--- src/rtl/pipe_hazard_ctrl.sv ---
// -----------------------------------------------------------------------------
// pipe_hazard_ctrl
//
// Hazard and stall controller for a five-stage in-order pipeline. It decides,
// once per cycle, whether the front end advances, stalls or is flushed:
//   * a taken branch in EX flushes IF/ID and bubbles ID/EX,
//   * a multi-cycle ALU op keeps EX busy, so the front end freezes and ID/EX
//     is fed bubbles for the remaining occupancy cycles,
//   * a load in EX whose destination feeds the ID instruction (load-use)
//     stalls the front end for one cycle and inserts a bubble.
// Two saturating counters record stall cycles and taken-branch flush cycles.
//
// Parameters
//   MC_CYCLES  total EX occupancy of a multi-cycle op, legal range 2..15
//   CNT_W      width of the performance counters
//
// Ports
//   CLOCK           rising-edge clock
//   RESET_N         asynchronous active-low reset
//   ID_RSAddr       rs field of the instruction in ID
//   ID_RTAddr       rt field of the instruction in ID
//   ID_UsesRT       ID instruction reads rt as a source
//   ID_MultiCycle   ID instruction is a multi-cycle ALU op
//   EX_Mem2RegSEL   writeback select of the EX instruction (2'b01 = load)
//   EX_RegWriteEN   EX instruction writes the register file
//   EX_RTAddr       destination (rt) of the EX instruction
//   EX_BranchTaken  branch in EX resolved taken this cycle
//   PCWriteEN       PC update enable
//   IFIDWriteEN     IF/ID register load enable
//   IFIDFlush       clear IF/ID to NOP at the next edge
//   IDEXBubble      force ID/EX control to NOP at the next edge
//   Busy            registered: controller is waiting on a multi-cycle op
//   StallCount      saturating count of stall cycles
//   FlushCount      saturating count of taken-branch flush cycles
// -----------------------------------------------------------------------------
module pipe_hazard_ctrl #(
    parameter int MC_CYCLES = 4,
    parameter int CNT_W     = 16
) (
    input  logic             CLOCK,
    input  logic             RESET_N,
    input  logic [4:0]       ID_RSAddr,
    input  logic [4:0]       ID_RTAddr,
    input  logic             ID_UsesRT,
    input  logic             ID_MultiCycle,
    input  logic [1:0]       EX_Mem2RegSEL,
    input  logic             EX_RegWriteEN,
    input  logic [4:0]       EX_RTAddr,
    input  logic             EX_BranchTaken,
    output logic             PCWriteEN,
    output logic             IFIDWriteEN,
    output logic             IFIDFlush,
    output logic             IDEXBubble,
    output logic             Busy,
    output logic [CNT_W-1:0] StallCount,
    output logic [CNT_W-1:0] FlushCount
);

    typedef enum logic {
        ST_RUN    = 1'b0,
        ST_MCWAIT = 1'b1
    } state_e;

    // The issue cycle itself is the first EX cycle, so the wait counter is
    // loaded with the number of remaining cycles.
    localparam logic [3:0]       MC_LOAD  = 4'(MC_CYCLES - 1);
    localparam logic [CNT_W-1:0] CNT_ONE  = {{(CNT_W-1){1'b0}}, 1'b1};
    localparam logic [CNT_W-1:0] CNT_FULL = {CNT_W{1'b1}};

    state_e           state_q, state_d;
    logic [3:0]       mc_cnt_q, mc_cnt_d;
    logic             busy_q, busy_d;
    logic [CNT_W-1:0] stall_cnt_q, stall_cnt_d;
    logic [CNT_W-1:0] flush_cnt_q, flush_cnt_d;

    logic             load_use;
    logic             pc_we;
    logic             ifid_we;
    logic             ifid_flush;
    logic             idex_bubble;

    // Load-use hazard: the EX instruction is a load writing a non-zero
    // register that the ID instruction reads. r0 is hard-wired to zero, so a
    // load "into" r0 never creates a dependency.
    always_comb begin
        load_use = EX_RegWriteEN
                 & (EX_Mem2RegSEL == 2'b01)
                 & (EX_RTAddr != 5'd0)
                 & ((EX_RTAddr == ID_RSAddr)
                    | (ID_UsesRT & (EX_RTAddr == ID_RTAddr)));
    end

    // Next-state and raw control decode. Priority: taken branch, then the
    // multi-cycle wait, then load-use, then normal flow. A branch kills the
    // younger instructions, so it also aborts any pending multi-cycle wait.
    // A multi-cycle op only issues from the normal-flow branch, so it can
    // never issue while a load-use hazard or a taken branch is present.
    always_comb begin
        state_d     = state_q;
        mc_cnt_d    = mc_cnt_q;
        pc_we       = 1'b1;
        ifid_we     = 1'b1;
        ifid_flush  = 1'b0;
        idex_bubble = 1'b0;

        if (EX_BranchTaken) begin
            ifid_flush  = 1'b1;
            idex_bubble = 1'b1;
            state_d     = ST_RUN;
            mc_cnt_d    = 4'd0;
        end else if (state_q == ST_MCWAIT) begin
            pc_we       = 1'b0;
            ifid_we     = 1'b0;
            idex_bubble = 1'b1;
            // The "<= 1" guard also recovers from a zero count, which can
            // only arise from an out-of-range MC_CYCLES.
            if (mc_cnt_q <= 4'd1) begin
                state_d  = ST_RUN;
                mc_cnt_d = 4'd0;
            end else begin
                mc_cnt_d = mc_cnt_q - 4'd1;
            end
        end else if (load_use) begin
            pc_we       = 1'b0;
            ifid_we     = 1'b0;
            idex_bubble = 1'b1;
        end else if (ID_MultiCycle) begin
            state_d  = ST_MCWAIT;
            mc_cnt_d = MC_LOAD;
        end
    end

    // Busy mirrors the registered state, so it is computed from the next
    // state and captured alongside it.
    always_comb begin
        busy_d = (state_d == ST_MCWAIT);
    end

    // Performance counters. Bubbles caused by a branch are flushes, not
    // stalls, so they are excluded from the stall count. Both counters stop
    // at all-ones instead of wrapping.
    always_comb begin
        stall_cnt_d = stall_cnt_q;
        flush_cnt_d = flush_cnt_q;

        if (idex_bubble && !EX_BranchTaken && (stall_cnt_q != CNT_FULL)) begin
            stall_cnt_d = stall_cnt_q + CNT_ONE;
        end

        if (EX_BranchTaken && (flush_cnt_q != CNT_FULL)) begin
            flush_cnt_d = flush_cnt_q + CNT_ONE;
        end
    end

    // State registers. Reset drops any pending multi-cycle wait so the
    // pipeline restarts cleanly in RUN.
    always_ff @(posedge CLOCK or negedge RESET_N) begin
        if (!RESET_N) begin
            state_q     <= ST_RUN;
            mc_cnt_q    <= 4'd0;
            busy_q      <= 1'b0;
            stall_cnt_q <= '0;
            flush_cnt_q <= '0;
        end else begin
            state_q     <= state_d;
            mc_cnt_q    <= mc_cnt_d;
            busy_q      <= busy_d;
            stall_cnt_q <= stall_cnt_d;
            flush_cnt_q <= flush_cnt_d;
        end
    end

    // While reset is held the front end is frozen and both pipeline
    // registers are forced to NOP, independent of the clock and of the
    // hazard inputs.
    always_comb begin
        if (!RESET_N) begin
            PCWriteEN   = 1'b0;
            IFIDWriteEN = 1'b0;
            IFIDFlush   = 1'b1;
            IDEXBubble  = 1'b1;
        end else begin
            PCWriteEN   = pc_we;
            IFIDWriteEN = ifid_we;
            IFIDFlush   = ifid_flush;
            IDEXBubble  = idex_bubble;
        end
    end

    assign Busy       = busy_q;
    assign StallCount = stall_cnt_q;
    assign FlushCount = flush_cnt_q;

endmodule

--- config.mk ---
export PLATFORM = ihp-sg13g2
export DESIGN_NAME = pipe_hazard_ctrl
export DESIGN_NICKNAME = d
export VERILOG_FILES = /design/src/rtl/pipe_hazard_ctrl.sv
export SDC_FILE = /design/constraint.sdc
export NUM_CORES = 1
export LEC_CHECK = 0
export BUFFER_PORTS_ARGS = -buffer_cell sg13g2_buf_4
export CAP_MARGIN = 20
export CELL_PAD_IN_SITES_DETAIL_PLACEMENT = 0
export CELL_PAD_IN_SITES_GLOBAL_PLACEMENT = 1
export CORE_MARGIN = 24
export CORE_UTILIZATION = 38
export CTS_CLUSTER_SIZE = 6
export DETAILED_ROUTE_END_ITERATION = 12
export HOLD_SLACK_MARGIN = 0.1
export PLACE_DENSITY = 0.76
export REMOVE_ABC_BUFFERS = 1
export SYNTH_ARGS = -nofsm -noshare
export SYNTH_HDL_FRONTEND = slang
export SYNTH_SLANG_ARGS = --single-unit
--- constraint.sdc ---
create_clock -name CLOCK -period 1.5 [get_ports CLOCK]
set_input_delay 0.15 -clock CLOCK [delete_from_list [all_inputs] [get_ports CLOCK]]
set_output_delay 0.15 -clock CLOCK [all_outputs]
set_load 0.05 [all_outputs]
==> impl_metrics.env, run 1 <==
export IMPL_finalHoldViolCount=0
export IMPL_ir_drop_uv=5742
export IMPL_cts_hold_buffers=0
export IMPL_r2r_worst_path_cells=5
export IMPL_rows=24
export IMPL_layout_nets=281
export IMPL_timing_final_ws_setup_ns=0.2232
export IMPL_instances_no_fill=259
export IMPL_path_class="input pin to output port"
export IMPL_clock_root_buffer="buf_4"
export IMPL_clk_pin_slew_ns=0.04
export IMPL_die_h_um=142.7
export IMPL_final_common_cell="buf_4"
export IMPL_p_clk_share_pct=15.8
export IMPL_cp_common_cell="buf_4"
export IMPL_insertion_delay_ns=0.22
export IMPL_final_cell_mix="68 x buf_4, 37 x dfrbpq_1, 22 x xnor2_1"
export IMPL_clockBufferDepth=2
export IMPL_area_growth_pct=30.30
export IMPL_cpLargestDelayFamily="compound AO/OA/AOI/OAI gates"
export IMPL_worstMarginPinSlew_ns=0.2247
export IMPL_drv_fanout=0
export IMPL_r2r_end="StallCount[10]"
export IMPL_finalPower_mw=2.792
export IMPL_fp_coreArea_mm2=0.008578
export IMPL_synth_cells=181
export IMPL_cts_buffers_inserted=9
export IMPL_slowest_delay_ns=0.23
export IMPL_n_antenna_cell=0
export IMPL_cts_resized_gates=0
export IMPL_synth_avg_cell_area_um2=18.83
export IMPL_crit_slowest_cell="o21ai_1"
export IMPL_dieWidth_um=142.7
export IMPL_dpl_cell_count=247
export IMPL_finClkSkew_ns=0.006515
export IMPL_drtAntennaViolNets=0
export IMPL_sequentialPowerShare_pct=59.4
export IMPL_routed_wl_um=6556
export IMPL_avgRoutedWirePerCell_um=25.31
export IMPL_grtUsageTotal_pct=4.648
export IMPL_synth_area_mm2=0.003407
export IMPL_critPathLaunchType="input pin"
export IMPL_setup_worst_path_start="EX_RTAddr[1]"
export IMPL_grt_overflow_total=0
export IMPL_max_cap_viol_count=0
export IMPL_p_comb_share_pct=24.8
export IMPL_p_int_mw=2.057
export IMPL_port_buffers=59
export IMPL_die_area_mm2=0.02036
export IMPL_p_per_area_mw_per_mm2=628.9
export IMPL_period_needed_ns=1.277
export IMPL_switching_share_pct=26.31
export IMPL_crit_fanout=5
export IMPL_gp_congestion=0.5489
export IMPL_drive_gt1_share_pct=30.50
export IMPL_path_buf_inv=3
export IMPL_yosysSeqAreaShare_pct=53.20
export IMPL_crit_required_ns=1.35
export IMPL_avgViaCountPerCell=5.355
export IMPL_antenna_found_initial=0
export IMPL_hpwlAfterDp_um=5448
export IMPL_drt_pass1_iterations=4
export IMPL_static_leakage_power_nw=284.1
export IMPL_setup_viol=0
export IMPL_synthDistinctLibCells=34
export IMPL_maxSlewHeadroom_pct=91.04
export IMPL_maxSlewViolCount=0
export IMPL_synth_main_ff_cell="dfrbpq_1"
export IMPL_rrSetupSlack_ns=0.24
export IMPL_synth_warning_count=1
export IMPL_crit_chain="buf_4 > xor2_1 > nor4_2 > a22oi_1 > o21ai_1 > buf_1 > nor2b_1 > buf_4"
export IMPL_utilization_pct=51.76
export IMPL_vias=1387
export IMPL_cts_tree="built"
export IMPL_r2r_start="StallCount[0]"
export IMPL_ys_seq_elements=37
export IMPL_status="finished, final reports clean"
export IMPL_holdWs_ns=0.1265
export IMPL_rsz0062_at_grt="no"
export IMPL_period_share_pct=85.12
export IMPL_drc=0
export IMPL_holdPathEnd="Busy"
export IMPL_grt_max_degree=9
export IMPL_hp_start="ID_MultiCycle"
export IMPL_start_util_pct=39.72
export IMPL_drt_iter0_markers=78
export IMPL_fmax_ghz=0.7832
export IMPL_grt_pass1_vias=1538
export IMPL_tap_cells=0
export IMPL_ioPinCount=60
export IMPL_endpoint_kind="output port"
export IMPL_holdPathStages=2
export IMPL_place_ws_ns=0.1128
export IMPL_post_cts_setup_buffers=0
export IMPL_cts_num_sinks=37
export IMPL_cp_arrival_ns=1.13
export IMPL_h_tree_depth=3
export IMPL_grt_pass1_wl_um=10170
export IMPL_power_switching_mw=0.7347
export IMPL_worstHoldPathType="input pin to flop"
area by class of cell:
cell class                      instances  area (um^2)
Timing Repair Buffer                   69        930.8
Clock inverter                          3        16.33
Sequential cell                        37         1813
Multi-Input combinational cell        131         1495
Inverter                               10        54.43
Fill cell                             505         4139
Clock buffer                            9        130.6
synthesized netlist by cell type (2+ instances only):
master / instances / area (um^2)
a21o_1: 3 / 38.10
xnor2_1: 22 / 319.3
nor3_1: 5 / 45.36
dfrbpq_1: 37 / 1813
and2_1: 7 / 63.50
inv_1: 10 / 54.43
nand3_1: 14 / 127.0
xor2_1: 16 / 232.2
nor2_1: 8 / 58.06
and4_1: 2 / 29.03
o21ai_1: 5 / 45.36
nand2_1: 11 / 79.83
and4_2: 2 / 32.66
nor2b_1: 3 / 27.22
or3_1: 2 / 25.40
a21oi_1: 6 / 54.43
nand4_1: 7 / 76.20
and3_1: 4 / 50.80
nor2b_2: 2 / 25.40
power groups by stage:
| stage | registers, mW | clock network (mW) | logic (mW) |
|---|---|---|---|
| 4_1_cts | 1.66 | 0.452 | 0.707 |
| 5_1_grt | 1.68 | 0.491 | 0.740 |
| 3_3_place_gp | 1.68 | 0 | 0.702 |
| 2_1_floorplan | 1.90 | 0 | 0.173 |
| 3_5_place_dp | 1.68 | 0 | 0.706 |
| 6_report | 1.66 | 0.442 | 0.693 |
per-stage QoR:
stage / instance area [um^2] / TNS, ns
after floorplan: 3362 / -0.2620
after global placement: 4293 / 0
after detailed placement: 4293 / 0
after CTS: 4440 / 0
after global routing: 4440 / 0
final: 4440 / 0
how the worst max path moves through the flow:
stage | end | slack (ns) | cells past startpoint
2_1_floorplan | IFIDWriteEN | -0.13 | 5
3_3_place_gp | StallCount[3] | 0.16 | 8
3_5_place_dp | StallCount[10] | 0.11 | 8
4_1_cts | PCWriteEN | 0.21 | 8
5_1_grt | PCWriteEN | 0.10 | 8
6_report | PCWriteEN | 0.22 | 8
per-layer routing:
metal | wire, um | track usage, %
Metal5 | 0 | 0
Metal4 | 0 | 0
Metal3 | 2994 | 7.571
Metal2 | 3561 | 11.46
logic make-up after synthesis:
| group | Yosys count | synth area share (%) |
|---|---|---|
| AOI/OAI and AO/OA | 17 | 5.217 |
| DFF | 37 | 53.20 |
| and+or+nand+nor | 75 | 21.94 |
| buffers and inverters | 13 | 2.929 |
| xor gates and xnor gates | 38 | 16.19 |
| muxes | 1 | 0.5325 |
flip-flops by register name (all words and copies together), names as in the netlist:
register	count
StallCount	16
FlushCount	16
Busy	1
mc_cnt_q	4
worst register-to-register path: stages, from the launching register on:
cell and delay (ns):
dfrbpq_1 0.24, and4_1 0.19, nand4_1 0.21, a21oi_2 0.20
nand4_1 0.19, xnor2_1 0.12
(Power assumes the default switching activity.)
==> inputs of run 2 (changes only) <==
==> constraint.sdc (replaced) <==
create_clock -name CLOCK -period 1.3 [get_ports CLOCK]
set_input_delay 0.13 -clock CLOCK [delete_from_list [all_inputs] [get_ports CLOCK]]
set_output_delay 0.13 -clock CLOCK [all_outputs]
set_load 0.05 [all_outputs]
==> run 2 against run 1 <==
Compared with the run above:
- final cell count is 6.2% higher
- sequential share of layout area is 1.2 points lower
- global-route usage is 0.28 points higher
- total power grew 17%
- routed wire length increased by 2.9%
- non-clock buffer count is 16 higher
- clock skew is 0.0040 ns lower
- worst setup slack lost 0.13 ns
- register-to-register slack worse by 0.15 ns
- critical path depth shrank 2
- count of clock-buffer cells in the layout is the same
==> impl_metrics.env, run 2 (synthesis results as in run 1) <==
export IMPL_grt_max_degree=9
export IMPL_drt_pass1_iterations=4
export IMPL_place_ws_ns=0.01308
export IMPL_crit_slowest_cell="dfrbpq_1"
export IMPL_maxSlewViolCount=0
export IMPL_gp_congestion=0.5491
export IMPL_status="finished, final reports clean"
export IMPL_die_area_mm2=0.02036
export IMPL_critPathLaunchType="flop"
export IMPL_rows=24
export IMPL_metal3_usage_pct=7.819
export IMPL_final_common_cell="buf_4"
export IMPL_insertion_delay_ns=0.22
export IMPL_hpwlAfterDp_um=5609
export IMPL_metal2_usage_pct=12.40
export IMPL_worstHoldPathType="input pin to flop"
export IMPL_finClkSkew_ns=0.002475
export IMPL_fmax_ghz=0.8254
export IMPL_clockBufferDepth=2
export IMPL_grt_overflow_total=0
export IMPL_post_cts_setup_buffers=0
export IMPL_drt_iter0_markers=85
export IMPL_cts_hold_buffers=1
export IMPL_drive_gt1_share_pct=28.73
export IMPL_grt_pass1_vias=1661
export IMPL_layout_nets=297
export IMPL_grt_pass1_wl_um=10760
export IMPL_die_h_um=142.7
export IMPL_setup_viol=0
export IMPL_final_cell_mix="68 x buf_4, 37 x dfrbpq_1, 23 x buf_1"
export IMPL_grt_use_metal4_pct=0
export IMPL_crit_fanout=4
export IMPL_finalPower_mw=3.255
export IMPL_grtUsageTotal_pct=4.924
export IMPL_rrSetupSlack_ns=0.09
export IMPL_cp_arrival_ns=1.32
export IMPL_dieWidth_um=142.7
export IMPL_drv_fanout=0
export IMPL_routed_wl_um=6747
export IMPL_static_leakage_power_nw=275.0
export IMPL_port_buffers=59
export IMPL_fillers=505
export IMPL_max_cap_viol_count=0
export IMPL_avgViaCountPerCell=5.276
export IMPL_area_growth_pct=34.24
export IMPL_vias=1451
export IMPL_endpoint_kind="flop"
export IMPL_timing_final_ws_setup_ns=0.08843
export IMPL_ioPinCount=60
export IMPL_path_class="flop to flop"
export IMPL_h_tree_depth=3
export IMPL_crit_chain="and4_2 > and4_2 > nor2b_2 > buf_1 > nand4_1 > nor2b_1"
export IMPL_drc=0
export IMPL_avgRoutedWirePerCell_um=24.53
export IMPL_antenna_found_initial=0
export IMPL_instances_no_fill=275
export IMPL_finalHoldViolCount=0
export IMPL_tap_cells=0
export IMPL_crit_required_ns=1.41
export IMPL_cts_tree="built"
export IMPL_slowest_delay_ns=0.23
export IMPL_p_per_area_mw_per_mm2=711.6
export IMPL_cp_common_cell="and4_2"
export IMPL_cts_num_sinks=37
export IMPL_grt_busiest_layer="Metal2"
export IMPL_dpl_cell_count=261
export IMPL_maxSlewHeadroom_pct=91.65
export IMPL_fp_coreArea_mm2=0.008578
export IMPL_period_needed_ns=1.212
export IMPL_clock_root_buffer="buf_4"
export IMPL_cts_resized_gates=0
export IMPL_n_antenna_cell=0
export IMPL_clk_pin_slew_ns=0.04
export IMPL_start_util_pct=39.72
export IMPL_period_share_pct=93.20
export IMPL_drtAntennaViolNets=0
export IMPL_worstMarginPinSlew_ns=0.2093
export IMPL_ir_drop_uv=6821
export IMPL_totalNegativeSetupSlack_ns=0
export IMPL_rsz0062_at_grt="no"
export IMPL_cts_buffers_inserted=9
-- run 2: power breakdown --
| group | total, mW | switching (mW) | internal, mW |
|---|---|---|---|
| clock | 0.507 | 0.246 | 0.260 |
| combinational | 0.859 | 0.510 | 0.349 |
| sequential | 1.89 | 0.100 | 1.79 |
| total | 3.25 | 0.857 | 2.40 |
-- run 2: area by class of cell --
class,instances,area (um^2),share of cell area (%)
clock buffers,9,130.6,2.856
clock inverters,3,16.33,0.3570
inverters,10,54.43,1.190
multi-input cells,131,1495,32.69
flip-flops and latches,37,1813,39.63
repair buffers,85,1065,23.28
-- run 2: critical path: cells and delay by family, from the launching register on --
family / cells / cell delay, ns
buf+inv: 1 / 0.11
simple gates: 5 / 0.76
flops: 1 / 0.23
-- run 2: final timing paths --
check / depth (start not counted) / endpoint / start
setup / recovery: 6 / StallCount[14] / StallCount[8]
hold / removal: 4 / mc_cnt_q[0] / EX_BranchTaken
setup reg to reg: 6 / StallCount[14] / StallCount[8]
hold reg to reg: 1 / mc_cnt_q[3] / mc_cnt_q[3]
max in group asynchronous: 4 / StallCount[2] / RESET_N
min in group asynchronous: 2 / StallCount[14] / RESET_N
-- run 2: layer usage --
layer / up-vias / routed length, um
Metal1: 834 / -
Metal5: - / 0
Metal4: 0 / 33
Metal2: 612 / 3666
Metal3: 5 / 3047
-- run 2: metrics by stage --
| step | util [%] | hold slack (ns) | instance area, um^2 |
|---|---|---|---|
| after floorplan | - | 0.2270 | 3362 |
| final | 53.32 | 0.1605 | 4574 |
| after detailed placement | 51.23 | 0.2792 | 4394 |
| after global placement | 51.23 | 0.2767 | 4394 |
| after CTS | 53.13 | 0.1048 | 4558 |
| after global routing | 53.32 | 0.1559 | 4574 |
==> inputs of run 3 (changes only) <==
--- a/config.mk
+++ b/config.mk
@@ -9,13 +9,14 @@
 export CAP_MARGIN = 20
 export CELL_PAD_IN_SITES_DETAIL_PLACEMENT = 0
 export CELL_PAD_IN_SITES_GLOBAL_PLACEMENT = 1
-export CORE_MARGIN = 24
 export CORE_UTILIZATION = 38
 export CTS_CLUSTER_SIZE = 6
 export DETAILED_ROUTE_END_ITERATION = 12
 export HOLD_SLACK_MARGIN = 0.1
 export PLACE_DENSITY = 0.76
 export REMOVE_ABC_BUFFERS = 1
+export SETUP_SLACK_MARGIN = 0.3
+export SKIP_CTS_REPAIR_TIMING = 1
 export SYNTH_ARGS = -nofsm -noshare
 export SYNTH_HDL_FRONTEND = slang
 export SYNTH_SLANG_ARGS = --single-unit
==> run 3 against run 2 <==
Compared with the run above:
- sequential power barely moved
- combinational power rose by 11%
- non-clock buffer count rose by 23
- critical path type unchanged
==> impl_metrics.env, run 3 (synthesis results as in run 1) <==
export IMPL_status="finished, final reports clean"
export IMPL_vias=1560
export IMPL_clockBufferDepth=2
export IMPL_grt_pass1_vias=1586
export IMPL_rows=24
export IMPL_maxSlewHeadroom_pct=91.03
export IMPL_period_needed_ns=1.142
export IMPL_hp_start="EX_BranchTaken"
export IMPL_r2r_start="StallCount[0]"
export IMPL_h_tree_depth=3
export IMPL_place_ws_ns=-0.03411
export IMPL_avgViaCountPerCell=5.235
export IMPL_worstMarginPinSlew_ns=0.2250
export IMPL_die_h_um=129.7
export IMPL_finClkSkew_ns=0.004214
export IMPL_timing_final_ws_setup_ns=0.1583
export IMPL_n_antenna_cell=0
export IMPL_drtAntennaViolNets=0
export IMPL_antenna_found_initial=0
export IMPL_area_growth_pct=46.38
export IMPL_fp_coreArea_mm2=0.008535
export IMPL_cpLargestDelayFamily="simple AND/OR/NAND/NOR gates"
export IMPL_cts_tree="built"
export IMPL_gp_congestion=0.5481
export IMPL_drive_gt1_share_pct=36.91
export IMPL_period_share_pct=87.82
export IMPL_layout_nets=320
export IMPL_fmax_ghz=0.8759
export IMPL_avgRoutedWirePerCell_um=22.14
export IMPL_cp_arrival_ns=1.25
export IMPL_grt_max_degree=9
export IMPL_finalPower_mw=3.358
export IMPL_hpwlAfterDp_um=4942
export IMPL_crit_required_ns=1.41
export IMPL_final_cell_mix="63 x buf_4, 36 x buf_1, 25 x dfrbpq_1"
export IMPL_worstHoldPathType="input pin to flop"
export IMPL_crit_slowest_cell="dfrbpq_1"
export IMPL_static_leakage_power_nw=259.1
export IMPL_regArea_mm2=0.001834
export IMPL_setup_viol=0
export IMPL_crit_fanout=7
export IMPL_cts_num_sinks=37
export IMPL_final_common_cell="buf_4"
export IMPL_clk_pin_slew_ns=0.04
export IMPL_finalHoldViolCount=0
export IMPL_critPathLaunchType="flop"
export IMPL_ir_drop_uv=6536
export IMPL_routed_wl_um=6599
export IMPL_grt_overflow_total=0
export IMPL_wl_metal4_um=134
export IMPL_cts_buffers_inserted=9
export IMPL_grtUsageTotal_pct=5.386
export IMPL_maxSlewViolCount=0
export IMPL_drt_iter0_markers=114
export IMPL_clock_root_buffer="buf_4"
export IMPL_ioPinCount=60
export IMPL_p_per_area_mw_per_mm2=673.2
export IMPL_multi_input_area_mm2=0.001540
export IMPL_drt_metal2_wl_um=3640
export IMPL_slowest_delay_ns=0.18
export IMPL_die_area_mm2=0.01682
export IMPL_tap_cells=0
export IMPL_dieWidth_um=129.7
export IMPL_crit_chain="and4_1 > nand4_1 > buf_2 > a21oi_2 > buf_1 > nand3_1 > xnor2_1"
export IMPL_drc=0
export IMPL_drv_fanout=0
export IMPL_endpoint_kind="flop"
export IMPL_max_cap_viol_count=0
export IMPL_path_class="flop to flop"
export IMPL_wl_metal3_um=2825
export IMPL_drt_pass1_iterations=4
export IMPL_rsz0062_at_grt="yes"
export IMPL_insertion_delay_ns=0.23
export IMPL_path_buf_inv=2
export IMPL_fillers=472
export IMPL_totalNegativeSetupSlack_ns=0
export IMPL_port_buffers=59
export IMPL_start_util_pct=39.92
export IMPL_grt_pass1_wl_um=9964
export IMPL_setup_worst_path_start="StallCount[0]"
## run 3: worst paths after layout
check                            endpoint  slack (ns)  cells past startpoint
setup reg to reg           StallCount[11]        0.16                      7
max in group asynchronous     mc_cnt_q[2]        0.74                      2
setup / recovery           StallCount[11]        0.16                      7
hold / removal                mc_cnt_q[0]        0.15                      4
hold reg to reg             FlushCount[9]        0.28                      1
min in group asynchronous  FlushCount[13]        0.22                      2
## run 3: worst register-to-register path, delay by kind of cell (launching register included)
family	cells	stage delay, ns
flops	1	0.18
simple gates	3	0.36
xor+xnor	1	0.10
compound gates	1	0.14
buf+inv	2	0.23
## run 3: report_power, final
part	total (mW)	switching [mW]	internal, mW
Clock	0.513	0.253	0.260
Combinational	0.951	0.540	0.411
Sequential	1.89	0.0855	1.81
## run 3: per-stage QoR
| stage | hold slack, ns | util [%] | instance area (um^2) | std cells |
|---|---|---|---|---|
| 2_1_floorplan | 0.2270 | - | 3362 | 178 |
| 3_3_place_gp | 0.2783 | 51.51 | 4396 | 256 |
| 3_5_place_dp | 0.2745 | 51.51 | 4396 | 256 |
| 4_1_cts | 0.08238 | 53.23 | 4543 | 268 |
| 5_1_grt | 0.1517 | 58.44 | 4988 | 298 |
| 6_report | 0.1485 | 58.44 | 4988 | 298 |
## run 3: layout make-up
| class | count | share of cell area, % |
|---|---|---|
| Timing Repair Buffer | 108 | 28.30 |
| Inverter | 10 | 1.091 |
| Clock inverter | 3 | 0.3274 |
| Clock buffer | 9 | 2.619 |
| Multi-Input combinational cell | 131 | 30.88 |
| Sequential cell | 37 | 36.78 |
## run 3: routing by layer
| layer | up-vias | track usage (%) | part of all wire, % |
|---|---|---|---|
| Metal5 | - | 0 | 0 |
| Metal4 | 0 | 0 | 2.0 |
| Metal3 | 23 | 8.488 | 43 |
| Metal2 | 657 | 13.72 | 55 |
| Metal1 | 880 | - | - |
